## config.mk

```make
export PLATFORM = asap7
export DESIGN_NAME = cos_range_reducer
export DESIGN_NICKNAME = d
export VERILOG_FILES = /design/src/rtl/cos_fxp_pkg.sv /design/src/rtl/cos_quadrant_fold.sv /design/src/rtl/cos_range_reducer.sv
export SDC_FILE = /design/constraint.sdc
export NUM_CORES = 1
export LEC_CHECK = 0
export BUFFER_PORTS_ARGS = -buffer_cell BUFx2_ASAP7_75t_R
export CORE_ASPECT_RATIO = 0.6
export CORE_MARGIN = 0.75
export CORE_UTILIZATION = 61
export CORNER = TC
export DETAILED_ROUTE_END_ITERATION = 12
export PLACE_DENSITY = 0.83
export SETUP_SLACK_MARGIN = 20.0
export SLEW_MARGIN = 0
export SYNTH_ARGS = -nofsm -noshare
export SYNTH_HDL_FRONTEND = slang
export SYNTH_SLANG_ARGS = --single-unit
```

## constraint.sdc

```tcl
# times in ps, capacitances in fF
create_clock -name clock -period 660 [get_ports clock]
set_input_delay 33 -clock clock [delete_from_list [all_inputs] [get_ports clock]]
set_output_delay 33 -clock clock [all_outputs]
set_load 2 [all_outputs]
```

## src/rtl/cos_fxp_pkg.sv

```systemverilog
// -----------------------------------------------------------------------------
// cos_fxp_pkg
//   Shared fixed-point definitions for the cosine datapath. The range reducer,
//   the cosine core and their benches all import this package.
//
//   Contents:
//     FRAC                   fraction bits, Q.23, for input and output angles
//     PI_2, PI, TWO_PI       angle constants in Q.23
//     TWO_PI_X8              8*TWO_PI, the coarse step used when
//                            COARSE_REDUCE_EN is defined
//     state_e                range-reducer FSM states
//     q1_23_t                24-bit unsigned Q1.23 angle word
// -----------------------------------------------------------------------------
package cos_fxp_pkg;

    localparam int FRAC = 23;

    localparam int unsigned PI_2      = 32'd13176795;
    localparam int unsigned PI        = 32'd26353589;
    localparam int unsigned TWO_PI    = 32'd52707179;
    localparam int unsigned TWO_PI_X8 = 32'd421657432;

    typedef enum logic [1:0] {
        IDLE = 2'd0,
        WRAP = 2'd1,
        FOLD = 2'd2
    } state_e;

    typedef logic [FRAC:0] q1_23_t;

endpackage

```

## src/rtl/cos_quadrant_fold.sv

```systemverilog
// -----------------------------------------------------------------------------
// cos_quadrant_fold
//   Purely combinational quadrant fold. Takes a remainder r in [0, TWO_PI)
//   and maps it to an angle in [0, PI_2] plus a negate flag, such that
//   cos(r) = (negate_out ? -1 : 1) * cos(angle_out).
//
//   Parameters:
//     WI          input angle width of the reducer; r_in is WI-1 bits
//     W           output angle width (Q1.23)
//
//   Ports:
//     r_in        input  [WI-2:0]  remainder, already wrapped below TWO_PI
//     angle_out   output [W-1:0]   folded angle, Q1.23, in [0, PI_2]
//     negate_out  output           1 when the cosine result must be negated
// -----------------------------------------------------------------------------
module cos_quadrant_fold
    import cos_fxp_pkg::*;
#(
    parameter int WI = 32,
    parameter int W  = 24
) (
    input  logic [WI-2:0] r_in,
    output logic [W-1:0]  angle_out,
    output logic          negate_out
);

    logic [WI-1:0] r_ext;
    logic [WI-1:0] r1;

    always_comb begin
        r_ext      = {1'b0, r_in};
        r1         = r_ext;
        angle_out  = '0;
        negate_out = 1'b0;

        // Upper half-turn: cos(2pi - x) = cos(x).
        if (r_ext >= WI'(PI)) begin
            r1 = WI'(TWO_PI) - r_ext;
        end

        // Second quadrant: cos(x) = -cos(pi - x). The Q.23 constants are
        // rounded so that TWO_PI - PI is PI + 1; r == PI therefore lands one
        // LSB past PI, and the subtraction is clamped to 0 (cos(pi) = -1).
        if (r1 > WI'(PI_2)) begin
            negate_out = 1'b1;
            if (r1 >= WI'(PI)) begin
                angle_out = '0;
            end else begin
                angle_out = W'(WI'(PI) - r1);
            end
        end else begin
            angle_out = W'(r1);
        end
    end

endmodule

```

## src/rtl/cos_range_reducer.sv

```systemverilog
// -----------------------------------------------------------------------------
// cos_range_reducer
//   Argument-reduction stage in front of the TaylorSeries cosine core. Maps a
//   signed Q8.23 angle in radians to [0, PI_2] in Q1.23 plus a result-negate
//   flag. angle_out / ready_out feed the core's angle_in / start directly.
//
//   Operation: IDLE captures |angle_in| on start, WRAP subtracts TWO_PI once
//   per cycle until the remainder is below TWO_PI, FOLD registers the quadrant
//   fold and pulses ready_out for one cycle.
//
//   Optional build macro:
//     COARSE_REDUCE_EN  WRAP first removes 8*TWO_PI per cycle while possible,
//                       cutting worst-case latency; results are identical.
//
//   Parameters:
//     WI          input angle width, signed Q8.23
//     W           output angle width, unsigned Q1.23
//
//   Ports:
//     clock       input           system clock, rising edge
//     reset       input           asynchronous active-low reset
//     start       input           one-cycle request pulse, sampled in IDLE only
//     angle_in    input  [WI-1:0] signed angle, Q8.23 radians
//     busy        output          high while an accepted request is in flight
//     ready_out   output          one-cycle completion pulse
//     angle_out   output [W-1:0]  reduced angle, held until next completion
//     negate_out  output          1 when cos(angle_in) = -cos(angle_out)
// -----------------------------------------------------------------------------
module cos_range_reducer
    import cos_fxp_pkg::*;
#(
    parameter int WI = 32,
    parameter int W  = 24
) (
    input  logic          clock,
    input  logic          reset,
    input  logic          start,
    input  logic [WI-1:0] angle_in,
    output logic          busy,
    output logic          ready_out,
    output logic [W-1:0]  angle_out,
    output logic          negate_out
);

    localparam logic [WI-2:0] TWO_PI_R = (WI-1)'(TWO_PI);
`ifdef COARSE_REDUCE_EN
    localparam logic [WI-2:0] TWO_PI_X8_R = (WI-1)'(TWO_PI_X8);
`endif

    state_e        state_q, state_d;
    logic [WI-2:0] r_q, r_d;
    logic          busy_q, busy_d;
    logic          ready_q, ready_d;
    logic [W-1:0]  angle_q, angle_d;
    logic          negate_q, negate_d;

    logic [WI-2:0] abs_in;
    logic [W-1:0]  fold_angle;
    logic          fold_negate;

    // |angle_in| in WI-1 bits. -2^(WI-1) has no positive counterpart and
    // saturates to the largest representable magnitude.
    always_comb begin
        if (!angle_in[WI-1]) begin
            abs_in = angle_in[WI-2:0];
        end else if (angle_in == {1'b1, {(WI-1){1'b0}}}) begin
            abs_in = '1;
        end else begin
            abs_in = (WI-1)'(-angle_in);
        end
    end

    cos_quadrant_fold #(
        .WI (WI),
        .W  (W)
    ) u_fold (
        .r_in       (r_q),
        .angle_out  (fold_angle),
        .negate_out (fold_negate)
    );

    // State and datapath registers.
    always_ff @(posedge clock or negedge reset) begin
        if (!reset) begin
            state_q  <= IDLE;
            r_q      <= '0;
            busy_q   <= 1'b0;
            ready_q  <= 1'b0;
            angle_q  <= '0;
            negate_q <= 1'b0;
        end else begin
            state_q  <= state_d;
            r_q      <= r_d;
            busy_q   <= busy_d;
            ready_q  <= ready_d;
            angle_q  <= angle_d;
            negate_q <= negate_d;
        end
    end

    // Next-state logic. The coarse step is always larger than TWO_PI, so
    // r < TWO_PI alone decides when wrapping is finished.
    always_comb begin
        state_d = state_q;
        case (state_q)
            IDLE: if (start) state_d = WRAP;
            WRAP: if (r_q < TWO_PI_R) state_d = FOLD;
            FOLD: state_d = IDLE;
            default: state_d = IDLE;
        endcase
    end

    // Datapath and output register updates.
    always_comb begin
        r_d      = r_q;
        busy_d   = busy_q;
        ready_d  = 1'b0;
        angle_d  = angle_q;
        negate_d = negate_q;
        case (state_q)
            IDLE: begin
                if (start) begin
                    r_d    = abs_in;
                    busy_d = 1'b1;
                end
            end
            WRAP: begin
`ifdef COARSE_REDUCE_EN
                if (r_q >= TWO_PI_X8_R) begin
                    r_d = r_q - TWO_PI_X8_R;
                end else if (r_q >= TWO_PI_R) begin
                    r_d = r_q - TWO_PI_R;
                end
`else
                if (r_q >= TWO_PI_R) begin
                    r_d = r_q - TWO_PI_R;
                end
`endif
            end
            FOLD: begin
                angle_d  = fold_angle;
                negate_d = fold_negate;
                ready_d  = 1'b1;
                busy_d   = 1'b0;
            end
            default: begin
                busy_d = 1'b0;
            end
        endcase
    end

    assign busy       = busy_q;
    assign ready_out  = ready_q;
    assign angle_out  = angle_q;
    assign negate_out = negate_q;

endmodule

```

# --- Yosys cells after proc, flatten, opt, wreduce, memory -nomap -nowiden ---
# Cells that the tools add are included.
classes:
  add_sub_neg: 4
  multipliers: 0
  div_mod_pow: 0
  n_lt_le_gt_ge: 5
  n_eq_ne: 6
  shifts: 0
  mux: 15
  bitwise_logic: 1
  n_reduce_logical: 5
ops:
  columns: ["operator", "n"]
  rows:
  - ["31-bit 2-to-1 mux", 4]
  - ["31-bit case mux with 2 select lines", 1]
  - ["24-bit 2-to-1 mux", 2]
  - ["32-bit equality test, second input constant", 1]
  - ["32-bit by 25-bit >= comparator with 1-bit output, second input constant", 1]
  - ["32-bit by 24-bit greater-than comparator with 1-bit output, second input constant", 1]
  - ["32-bit 2-to-1 mux", 1]
  - ["26-bit by 31-bit subtractor with 32-bit output, first input constant", 1]
  - ["31-bit by 25-bit >= comparator with 1-bit output, second input constant", 1]
  - ["31-bit by 26-bit >= comparator with 1-bit output, second input constant", 1]
  - ["31-bit by 26-bit < comparator with 1-bit output, second input constant", 1]
  - ["31-bit negator", 1]
  - ["31-bit by 26-bit subtractor with 31-bit output, second input constant", 1]
  - ["24-bit subtractor, first input constant", 1]
  - ["2-bit != test, second input constant", 3]
  - ["2-bit 2-to-1 mux", 2]
  - ["2-bit case mux with 2 select lines", 1]
  - ["2-bit AND reduction", 2]
  - ["1-bit 2-to-1 mux", 3]
  - ["3-bit AND reduction", 1]
  - ["2-bit by 1-bit equality test with 1-bit output, second input constant", 1]
  - ["2-bit equality test, second input constant", 1]
  - ["2-bit zero test", 1]
  - ["1-bit case mux with 2 select lines", 1]
  - ["other kinds (2)", 2]
word_totals:
  ff_bits: 60
  latchBits: 0
  ram_bits: 0
  romBits: 0
  inputBits: 35
  out_inout_bits: 27
  n_memories: 0

# --- Depth between registers and ports, before layout ---
# Gate-level depths: netlist (run 1).
depth:
  word_depth: 5
  depth_mapped: 15
  ltp_nobuf: 12

# --- Cells and area by module ---
# Synthesis (run 1) repeated with hierarchy kept, for this count alone.
hier_totals:
  cells_unflattened: 802
  hier_area_um2: 98.284
by_module_without_submodules:
  columns: ["mod", "instances", "cells_each", "area_per_inst_um2", "seq_area_each_um2"]
  rows:
  - ["cos_range_reducer", 1, 452, 59.865, 22.745]
  - ["cos_quadrant_fold", 1, 350, 38.418, 0.000]

# --- Worst setup path before layout (run 1) ---
# Ideal clock, no wire load.
synth_timing:
  path_type: "register -> register"
  start: "register r_q[8]"
  end: "register angle_q[13], in the netlist angle_out[13]"
  setup_ps: 19.0
  arrival_time_ps: 550.2
  path_slack_ps: 90.8
  path_stages_with_launch: 15
  synth_period_minus_slack_ps: 569.2
  path_cell_list: "DFFASRHQNx1 BUFx2 OR4x1 OR3x1 AO32x1 OA21x2 BUFx2 OR4x1 NAND3x1 AND5x1 OR2x2 AND3x1 BUFx2 AND4x1 OA31x2"
synth_between:
  elab_chain_len: 5
  word_cells_on_any_way: 8
  cone_classes: "2 x add/sub; 3 x order compare; 3 x mux"
synth_lines:
  columns: ["element", "line", "text"]
  rows:
  - ["start: declaration", "cos_range_reducer.sv:51", "logic [WI-2:0] r_q, r_d;"]
  - ["start signal: assignment", "cos_range_reducer.sv:93", "r_q <= r_d;"]
  - ["26-bit by 31-bit subtractor with 32-bit output or 31-bit by 25-bit >= comparator with 1-bit output (tied branches)", "cos_quadrant_fold.sv:38, cos_quadrant_fold.sv:37", null]
  - ["32-bit 2-to-1 mux *", "cos_quadrant_fold.sv:37", "if (r_ext >= WI'(PI)) begin"]
  - ["32-bit by 25-bit >= comparator with 1-bit output or 24-bit subtractor (tied branches)", "cos_quadrant_fold.sv:46, cos_quadrant_fold.sv:49", null]
  - ["24-bit 2-to-1 mux", "cos_quadrant_fold.sv:46", "if (r1 >= WI'(PI)) begin"]
  - ["24-bit 2-to-1 mux *", "cos_quadrant_fold.sv:44", "if (r1 > WI'(PI_2)) begin"]
  - ["end signal: assignment", "cos_range_reducer.sv:96", "angle_q <= angle_d;"]
  - ["end: declaration", "cos_range_reducer.sv:54", "logic [W-1:0] angle_q, angle_d;"]
# Mark *: on every way between the ends. The rest lies on a longest branch, timed or not.
# A chain may end at the register's enable or synchronous reset.

# --- Worst setup path in the final report (run 1) ---
layout_timing:
  start: "register r_q[10]"
  end: "register angle_q[13], in the netlist angle_out[13]"
# The elaborated chain is that of the path after synthesis.

==> impl_results.md, run 1 <==
* Max cap viols at 0
* CTS sink count at 60
* Most frequent CP cell: BUFx3
* Arrival time worst endpoint at 661 ps
* Unrepaired setup endpoints after global routing: false
* R2R Setup Slk at 44 ps
* Yosys cell types at 33
* DR pass1 iterations at 4
* Compound-Gate Fraction of Synth Area at 30.2%
* Detailed Route WL at 2.10 mm
* # IOs at 62
* Max VDD drop at 4300 uV
* Global-route wire length before repair at 3.32 mm
* Clk root buf: BUFx4
* DIE HEIGHT at 11.0 um
* Max-slew violations at 0
* Pwr dens at 10,600 nW/um2
* DRT antenna net count at 0
* Nets@finish at 860
* Fraction of final layout cells sized beyond drive strength 1 at 39.5%
* Largest net degree at the start of global routing at 61
* Crit Path Class: reg -> reg
* Final Setup Violations at 0
* Post-Layout Cell Count at 898
* Synthesis Warnings at 1
* Crit-path cells: OR4x1 -> OR3x1 -> AO32x1 -> OA21x2 -> BUFx3 -> OAI21x1 -> AND2x2 -> AND5x1 -> OR2x2 -> AND3x1 -> BUFx3 -> AND4x1 -> OA31x2
* Type of destination of the critical path: flop
* Post_cts resized at 0
* Final RePlAce weighted congestion at 0.596
* WP data required at 705 ps
* N_diodes at 0
* Starting Density at 63.0%
* DRC at 0
* Post CTS Setup Buffer Count at 0
* Syn_area_per_cell at 0.125 um2
* Worst Hold Class: in -> reg
* Later-pin clock latency in the skew report at 63 ps
* Vias at 7,492
* Leakage at 77.3 nW
* Slew @ Worst Pin at 201 ps
* Area Overhead vs Synth at 9.58%
* Cell Rows at 34
* WL per Instance at 2.33 um
* Vias in the first global route at 6,732
* #FFs+latches synth at 60
* Sequential share of the synthesized area at 24.9%
* Total grt overflow at 0
* Dpl hpwl at 1.61 mm
* Die Area at 190 um2
* H-tree Lvls at 3
* Worst-path clk slew at 23 ps
* Fmax at 1.62 GHz
* Die Span X at 17.3 um
* Placed Cells at 882
* Final worst-path cycle share at 93.3%
* Simple-gate share of the synthesized area at 26.0%
* CTS Buffer Depth at 2
* GR Util All Layers at 13.3%
* Headroom to the max-slew limit at 37.2%
* Core ar. at 145 um2
* Min Clock Period, post-route at 616 ps
* Final Skew at 4.38 ps
* Slowest stage delay, CP at 81 ps
* Startpoint Class: flop
* PortBufs at 61
* Slowest stage cell, crit path: DFFASRHQNx1
* Mapped Cells at 729
* Mapped Area at 91.2 um2
* Main combinational cell family by area after synthesis: compound AO/OA/AOI/OAI gates
* Synthesized-area fraction occupied by adder cells at 0%
* CTS tree: done
* Initial DRC count at 190
* Cts hold-fix bufs at 0
* TNS Setup at 0 ps
* Xor/xnor share of the synthesized area at 11.1%
* DR vias/cell at 8.34
* Number of buffers created by CTS at 9
* Outcome: complete, no violations
* Endpoints failing hold at 0
* CP max FO at 18
[flip-flops by register name, summed over array words and instances, names as in the netlist]
register	flops
angle_out	24
busy	1
negate_out	1
r_q	31
ready_out	1
state_q	2
[routing by layer]
layer	track usage (%)	up-vias	wire length, um
M1	-	2726	-
M2	33.9	4046	740
M3	25.8	659	989
M4	2.98	61	321
M5	2.20	0	43
M6	0	0	0
M7	0	-	0
[cells in the final DEF (no fill, tap or decap), types with 7 or more instances in the layout]
cell type and instances:
AND2x2 65, AND3x1 35, AND4x1 25, AO21x1 43, AO221x1 7, AO31x2 10
AO32x1 27, AOI21x1 21, AOI22x1 18, BUFx2 61, BUFx3 18, BUFx4 9
DFFASRHQNx1 60, INVx1 67, NAND2x1 28, NOR2x1 30, OA211x2 13, OA21x2 49
OA31x2 7, OAI21x1 15, OR2x2 20, OR3x1 30, OR4x1 9, TIEHIx1 60
XNOR2x2 56, XOR2x2 7
[through the flow]
step                utilization [%]  cell area (um2)  hold WS (ps)  worst slack (ps)  power (W)
detailed placement             67.7             98.1          64.1              34.1   0.000958
floorplan                         -             93.8          11.8              90.8   0.000874
global placement               67.7             98.1          62.6              44.0   0.000942
global route                   69.0             99.9          10.1              29.0    0.00109
CTS                            69.0             99.9          11.9              52.5    0.00105
finish                         69.0             99.9          13.1              44.1    0.00105
[cell type report]
type                    count  area [um2]
clock buffers              12        1.50
repair buffers             81        6.31
fillers                   744        44.8
inverters                  68        2.99
clock inverters             4       0.350
flip-flops and latches     60        22.7
tie cells                  60        2.62
multi-input cells         545        61.4
well taps                  68        1.98
[report_power, final]
part	switching, W	internal, W
clock	0.0000444	0.0000450
combinational	0.000393	0.000366
sequential	0.0000606	0.000147
total	0.000498	0.000557
[synthesized netlist by cell type]
library cell	n	area, um2
AND4x1	25	2.55
OR3x1	30	2.62
OA211x2	13	1.52
TIEHIx1	1	0.0437
AOI21x1	21	2.45
AO211x2	2	0.467
AO221x1	7	1.02
OR4x1	9	0.919
AO32x1	27	3.15
BUFx2	55	4.01
OAI21x1	15	1.75
DFFASRHQNx1	60	22.7
OR5x1	5	0.583
NOR3x1	2	0.321
AO31x2	10	2.33
INVx1	68	2.97
XNOR2x2	56	8.98
NAND2x1	28	2.45
NOR2x1	30	2.62
XOR2x2	7	1.12
OR2x2	20	1.75
AOI22x1	18	2.62
AOI221x1	1	0.204
AND5x1	6	0.700
OA21x2	49	5.00
AO222x2	1	0.175
AND3x1	35	3.06
AO22x1	4	0.525
NAND3x1	3	0.481
OA31x2	7	1.53
AOI211x1	6	1.05
AO21x1	43	3.76
AND2x2	65	5.69
[critical path: cells and delay by family (launching register included)]
| kind | cells | cell delay [ps] |
|---|---|---|
| simple gates | 7 | 297 |
| flops | 1 | 81 |
| buf+inv | 2 | 72 |
| compound gates | 4 | 137 |
[worst paths after layout]
check | depth (start not counted) | startpoint | to
worst max register to register | 13 | r_q[10] | angle_out[13]
max in group asynchronous | 2 | reset | r_q[25]
worst min-delay path | 3 | start | busy
worst max-delay path | 13 | r_q[10] | angle_out[13]
worst min register to register | 1 | r_q[29] | r_q[29]
min in group asynchronous | 2 | reset | angle_out[15]
[cells by family after synthesis]
| kind of cell | count (synthesis) |
|---|---|
| buffers and inverters | 123 |
| and+or+nand+nor | 258 |
| DFF | 60 |
| other | 1 |
| AOI/OAI and AO/OA | 224 |
| xor gates and xnor gates | 63 |
No activity file was read; power rests on OpenSTA's default activity.
==> run 2, diff against run 1 <==
--- a/config.mk
+++ b/config.mk
@@ -11,7 +11,7 @@
 export CORE_UTILIZATION = 61
 export CORNER = TC
 export DETAILED_ROUTE_END_ITERATION = 12
-export PLACE_DENSITY = 0.83
+export PLACE_DENSITY = 0.88
 export SETUP_SLACK_MARGIN = 20.0
 export SLEW_MARGIN = 0
 export SYNTH_ARGS = -nofsm -noshare
==> impl_results.md, run 2 (synthesis gave the netlist of run 1 again) <==
* Max cap viols at 0 (unchanged)
* Headroom to the max-slew limit at 36.6% (-0.62 points)
* Reg2Reg Depth at 12 (-1)
* Min Clock Period, post-route at 621 ps (+5.05 ps)
* Post-Layout Cell Count at 902 (+0.45%)
* Outcome: complete, no violations
* Slowest stage delay, CP at 73 ps (-8 ps)
* Crit Path Class: reg -> reg
* Nets@finish at 864 (+0.47%)
* Later-pin clock latency in the skew report at 63 ps (about the same)
* Levels on crit path at 12 (-1)
* Startpoint Class: flop
* DR vias/cell at 8.42 (+0.97%)
* # IOs at 62 (unchanged)
* Max VDD drop at 3680 uV (-15%)
* CTS sink count at 60 (unchanged)
* Clk root buf: BUFx4
* Design area at 100 um2 (+0.35%)
* Fraction of final layout cells sized beyond drive strength 1 at 39.8% (+0.29 points)
* Slowest stage cell, crit path: DFFASRHQNx1
* Detailed Route WL at 2.10 mm (+0.43%)
* Buffers and inverters on the worst path at 1 (-1)
* CP max FO at 25 (+7)
* PortBufs at 61 (unchanged)
* R2R Path Start: r_q[11]
* GR Util All Layers at 13.5% (+0.22 points)
* Cell Area, Placed at 98.4 um2 (+0.30%)
* Top register by number of flip-flops: r_q
* Placed Cells at 886 (+0.45%)
* Fill cells at 719 (-3.4%)
* Die Area at 190 um2 (unchanged)
* Final Skew at 4.85 ps (+0.469 ps)
* Final Setup Violations at 0 (unchanged)
* Worst-path clk slew at 23 ps (about the same)
* N_diodes at 0 (unchanged)
* Crit-path cells: OR4x1 -> OR3x1 -> AO32x1 -> OA21x2 -> OR4x1 -> NAND3x1 -> AND5x1 -> OR2x2 -> AND3x1 -> BUFx3 -> AND4x1 -> OA31x2
* Slack of the critical path at 39.1 ps (-5.05 ps)
* Slew @ Worst Pin at 203 ps (+1.98 ps)
* Endpoints failing hold at 0 (unchanged)
* Max-slew violations at 0 (unchanged)
* Initial DRC count at 238 (+25%)
* Cell Rows at 34 (unchanged)
* Die Span X at 17.3 um (unchanged)
* Post_cts resized at 0 (unchanged)
* Core ar. at 145 um2 (unchanged)
* R2R Setup Slk at 39 ps (-5 ps)
* Max FFs per register at 31 (unchanged)
* DRT antenna net count at 0 (unchanged)
* Arrival time worst endpoint at 665 ps (+4 ps)
* Number of buffers created by CTS at 9 (unchanged)
* Cts hold-fix bufs at 0 (unchanged)
* DR pass1 iterations at 4 (unchanged)
* TNS Setup at 0 ps (unchanged)
* Vias at 7,598 (+1.4%)
* Most frequent cells in the layout: INVx1, AND2x2, BUFx2
* WP data required at 704 ps (about the same)
* Final RePlAce weighted congestion at 0.595 (-0.18%)
* Fmax at 1.61 GHz (-0.81%)
* H-tree Lvls at 3 (unchanged)
* Crit path from: r_q[11]
* DIE HEIGHT at 11.0 um (unchanged)
* Pre-CTS setup slack at 33.6 ps (-0.521 ps)
* Most frequent CP cell: OR4x1
* Total grt overflow at 0 (unchanged)
* Global-route wire length before repair at 3.37 mm (+1.6%)
* Smallest hold slack at 9.95 ps (-3.18 ps)
* Cell family with most CP delay: simple AND/OR/NAND/NOR gates
* Type of destination of the critical path: flop
* Final worst-path cycle share at 94.1% (+0.77 points)
* Largest net degree at the start of global routing at 61 (unchanged)
* Commonest non-fill, non-tap cell in the layout: INVx1
* Dpl hpwl at 1.63 mm (+1.3%)
* Vias in the first global route at 6,773 (+0.61%)
* Worst Hold Class: in -> async
* Post CTS Setup Buffer Count at 0 (unchanged)
* Area Overhead vs Synth at 9.96%
* Starting Density at 63.0% (unchanged)
* WL per Instance at 2.33 um (about the same)
* CTS tree: done
* CTS Buffer Depth at 2 (unchanged)
* Leakage at 77.7 nW (+0.52%)
* Pwr dens at 10,600 nW/um2 (+0.28%)
* Reg-to-Reg End: angle_out[13]
* End point of the critical path: angle_out[13]
* DRC at 0 (unchanged)
* Unrepaired setup endpoints after global routing: false
[run 2: changes by cell type in the layout (fill, tap and decap cells not counted), sizes merged]
| cell | change |
|---|---|
| BUF | +6 |
| INV | -2 |
[run 2: per-stage QoR]
stage          util [%]  power, W
2_1_floorplan         -  0.000874
3_3_place_gp       67.9  0.000942
3_5_place_dp       67.9  0.000960
4_1_cts            69.3   0.00105
5_1_grt            69.3   0.00110
6_report           69.3   0.00106
[run 2: final cells by class]
type	instances	area, um2	share of cell area (%)
Timing Repair Buffer	85	6.60	6.59
Inverter	68	2.99	2.98
Multi-Input combinational cell	545	61.4	61.2
Sequential cell	60	22.7	22.7
Clock inverter	2	0.160	0.160
Clock buffer	14	1.75	1.74
Tap cell	68	1.98	1.98
Tie cell	60	2.62	2.62
[run 2: power breakdown]
part / internal [W] / switching (W)
Combinational: 0.000368 / 0.000404
Clock: 0.0000498 / 0.0000414
Sequential: 0.000147 / 0.0000519
[run 2: worst min path at each step]
| stage | slack [ps] | from | endpoint |
|---|---|---|---|
| after detailed placement | 66 | r_q[28] | r_q[28] |
| after global placement | 63 | r_q[29] | r_q[29] |
| after CTS | 13 | angle_in[0] | r_q[0] |
| after global routing | 11 | start | busy |
| after floorplan | 12 | reset | angle_out[0] |
| final | 10 | reset | r_q[30] |
[run 2: metal layers]
| metal | up-vias | track usage, % | wire, um |
|---|---|---|---|
| M3 | 760 | 25.9 | 994 |
| M1 | 2734 | - | - |
| M7 | - | 0 | 0 |
| M2 | 4030 | 34.1 | 713 |
| M4 | 74 | 4.33 | 358 |
| M5 | 0 | 1.74 | 37 |
| M6 | 0 | 0 | 0 |
==> run 3, diff against run 2 <==
--- a/config.mk
+++ b/config.mk
@@ -8,10 +8,11 @@
 export BUFFER_PORTS_ARGS = -buffer_cell BUFx2_ASAP7_75t_R
 export CORE_ASPECT_RATIO = 0.6
 export CORE_MARGIN = 0.75
-export CORE_UTILIZATION = 61
+export CORE_UTILIZATION = 62
 export CORNER = TC
+export CTS_BUF_LIST = BUFx8_ASAP7_75t_R
 export DETAILED_ROUTE_END_ITERATION = 12
-export PLACE_DENSITY = 0.88
+export PLACE_DENSITY = 0.89
 export SETUP_SLACK_MARGIN = 20.0
 export SLEW_MARGIN = 0
 export SYNTH_ARGS = -nofsm -noshare
==> impl_results.md, run 3 (synthesis gave the netlist of run 1 again) <==
* WL M3 at 980 um (-1.4%)
* Clock Power Share at 9.0% (+0.4 points)
* Max VDD drop at 3640 uV (-1.1%)
* Cell Rows at 34 (unchanged)
* Fill cells at 756 (+5.1%)
* Post-Layout Cell Count at 903 (+0.11%)
* Starting Density at 63.6% (+0.65 points)
* Unrepaired setup endpoints after global routing: false
* Final Setup Violations at 0 (unchanged)
* Most frequent cells in the layout: INVx1, AND2x2, BUFx2
* GR Util All Layers at 13.6% (+0.022 points)
* Slowest stage delay, CP at 71 ps (-2 ps)
* Fmax at 1.60 GHz (-0.79%)
* Fraction of final layout cells sized beyond drive strength 1 at 39.9% (+0.072 points)
* Vias at 7,559 (-0.51%)
* CTS tree: done
* DR pass1 iterations at 4 (unchanged)
* DRC at 0 (unchanged)
* Max-slew violations at 0 (unchanged)
* Internal at 0.000569 W (+0.82%)
* Startpoint Class: flop
* # IOs at 62 (unchanged)
* Endpoints failing hold at 0 (unchanged)
* PortBufs at 61 (unchanged)
* H-tree Lvls at 3 (unchanged)
* Vias in the first global route at 6,847 (+1.1%)
* FF/Latch Area at 22.7 um2 (unchanged)
* Placed Cells at 887 (+0.11%)
* DR vias/cell at 8.37 (-0.62%)
* Number of buffers created by CTS at 9 (unchanged)
* Detailed Route WL at 2.08 mm (-1.0%)
* Crit Path Class: reg -> reg
* Buffers and inverters on the worst path at 2 (+1)
* Clk root buf: BUFx8
* DRT antenna net count at 0 (unchanged)
* Max FFs per register at 31 (unchanged)
* Final RePlAce weighted congestion at 0.593 (-0.44%)
* Pwr dens at 10,600 nW/um2 (+0.57%)
* Multi-input gate area at 61.4 um2 (unchanged)
* Final worst-path cycle share at 94.8% (+0.75 points)
* CP max FO at 20 (-20%)
* Later-pin clock latency in the skew report at 54 ps (-9 ps)
* Post CTS Setup Buffer Count at 0 (unchanged)
* Core ar. at 143 um2 (-1.0%)
* Cts hold-fix bufs at 0 (unchanged)
* WL per Instance at 2.31 um (-1.1%)
* Slowest stage cell, crit path: DFFASRHQNx1
* Top register by number of flip-flops: r_q
* WP data required at 695 ps (-9 ps)
* Logic pwr share at 72.9% (+0.2 points)
* Initial DRC count at 148 (-38%)
* N_diodes at 0 (unchanged)
* Min Clock Period, post-route at 626 ps (+4.93 ps)
* WL M4 at 327 um (-8.7%)
* Worst-path clk slew at 17 ps (-6 ps)
* Area Overhead vs Synth at 10.3%
* Type of destination of the critical path: flop
* Worst Hold Class: in -> async
* Sw frac at 46.8% (about the same)
* Crit-path cells: OR4x1 -> OR3x1 -> AO32x1 -> OA21x2 -> BUFx3 -> OA21x2 -> OR2x2 -> AND5x1 -> NAND2x1 -> AND3x1 -> BUFx3 -> AND4x1 -> OA31x2
* Design area at 101 um2 (+0.32%)
* CTS Buffer Depth at 2 (unchanged)
* Part of the power in registers at 18.1% (-0.6 points)
* Max cap viols at 0 (unchanged)
* Final Skew at 3.83 ps (-1.02 ps)
* Largest net degree at the start of global routing at 61 (unchanged)
* Outcome: complete, no violations
* WL M2 at 738 um (+3.5%)
* Switching Power at 0.000502 W (+0.96%)
* Die Area at 187 um2 (-1.4%)
* Arrival time worst endpoint at 661 ps (-4 ps)
* Slew @ Worst Pin at 200 ps (-2.79 ps)
* Cell family with most CP delay: simple AND/OR/NAND/NOR gates
* Headroom to the max-slew limit at 37.5% (+0.87 points)
* Global-route wire length before repair at 3.38 mm (+0.24%)
* Commonest non-fill, non-tap cell in the layout: INVx1
* CTS sink count at 60 (unchanged)
* Post_cts resized at 0 (unchanged)
* Total grt overflow at 0 (unchanged)
* TNS Setup at 0 ps (unchanged)
* Nets@finish at 865 (+0.12%)
* Smallest hold slack at 21.2 ps (+11.2 ps)
* DR top layer: M5
* Leakage at 78.1 nW (+0.48%)
* Die Span X at 17.2 um (-0.74%)
* Dpl hpwl at 1.59 mm (-2.4%)
* DIE HEIGHT at 10.9 um (-0.69%)
* Cell Area, Placed at 98.5 um2 (+0.15%)
## run 3: cell types whose count changed in the layout (fill, tap and decap cells not counted), moves of 2 or more
cell,previous run,this run
BUFx4,9,0
BUFx8,2,9
INVx2,1,4
BUFx10,2,0
INVx4,1,3
## run 3: area by class of cell
class | count | area share [%]
Clock buffer | 9 | 1.57
Clock inverter | 7 | 0.507
Inverter | 68 | 2.97
Multi-Input combinational cell | 545 | 61.1
Sequential cell | 60 | 22.6
Tap cell | 68 | 1.97
Tie cell | 60 | 2.61
Timing Repair Buffer | 86 | 6.71
## run 3: worst reg2reg max path: stages (launching register included)
cell	delay (ps)
DFFASRHQNx1	71
OR4x1	62
OR3x1	44
AO32x1	45
OA21x2	57
BUFx3	48
OA21x2	31
OR2x2	26
AND5x1	27
NAND2x1	45
AND3x1	44
BUFx3	36
AND4x1	39
OA31x2	32
## run 3: routing by layer
| metal | vias up | GRT usage [%] |
|---|---|---|
| M4 | 60 | 3.93 |
| M7 | - | 0 |
| M2 | 4056 | 34.3 |
| M6 | 0 | 0 |
| M5 | 0 | 1.93 |
| M3 | 707 | 26.0 |
| M1 | 2736 | - |
## run 3: final timing paths
| path | startpoint | end | slack, ps | cells past startpoint |
|---|---|---|---|---|
| min in group clock | start | busy | 23 | 3 |
| worst max register to register | r_q[11] | angle_out[13] | 34 | 13 |
| max in group asynchronous | reset | angle_out[1] | 591 | 2 |
| worst min-delay path | reset | busy | 21 | 2 |
| worst max-delay path | r_q[11] | angle_out[13] | 34 | 13 |
| worst min register to register | r_q[29] | r_q[29] | 65 | 1 |
## run 3: stage by stage
step | power (W) | setup slack, ps | util (%)
finish | 0.00107 | 34.1 | 70.2
global route | 0.00111 | 21.2 | 70.2
CTS | 0.00106 | 45.1 | 70.2
detailed placement | 0.000963 | 36.3 | 68.8
global placement | 0.000947 | 44.2 | 68.8
floorplan | 0.000874 | 90.8 | -
## run 3: power by group through the flow
stage | clock network (W) | registers [W] | logic (W)
2_1_floorplan | 0 | 0.000175 | 0.000699
3_3_place_gp | 0 | 0.000194 | 0.000753
3_5_place_dp | 0 | 0.000195 | 0.000768
4_1_cts | 0.0000963 | 0.000193 | 0.000772
5_1_grt | 0.0000997 | 0.000197 | 0.000812
6_report | 0.0000959 | 0.000194 | 0.000781
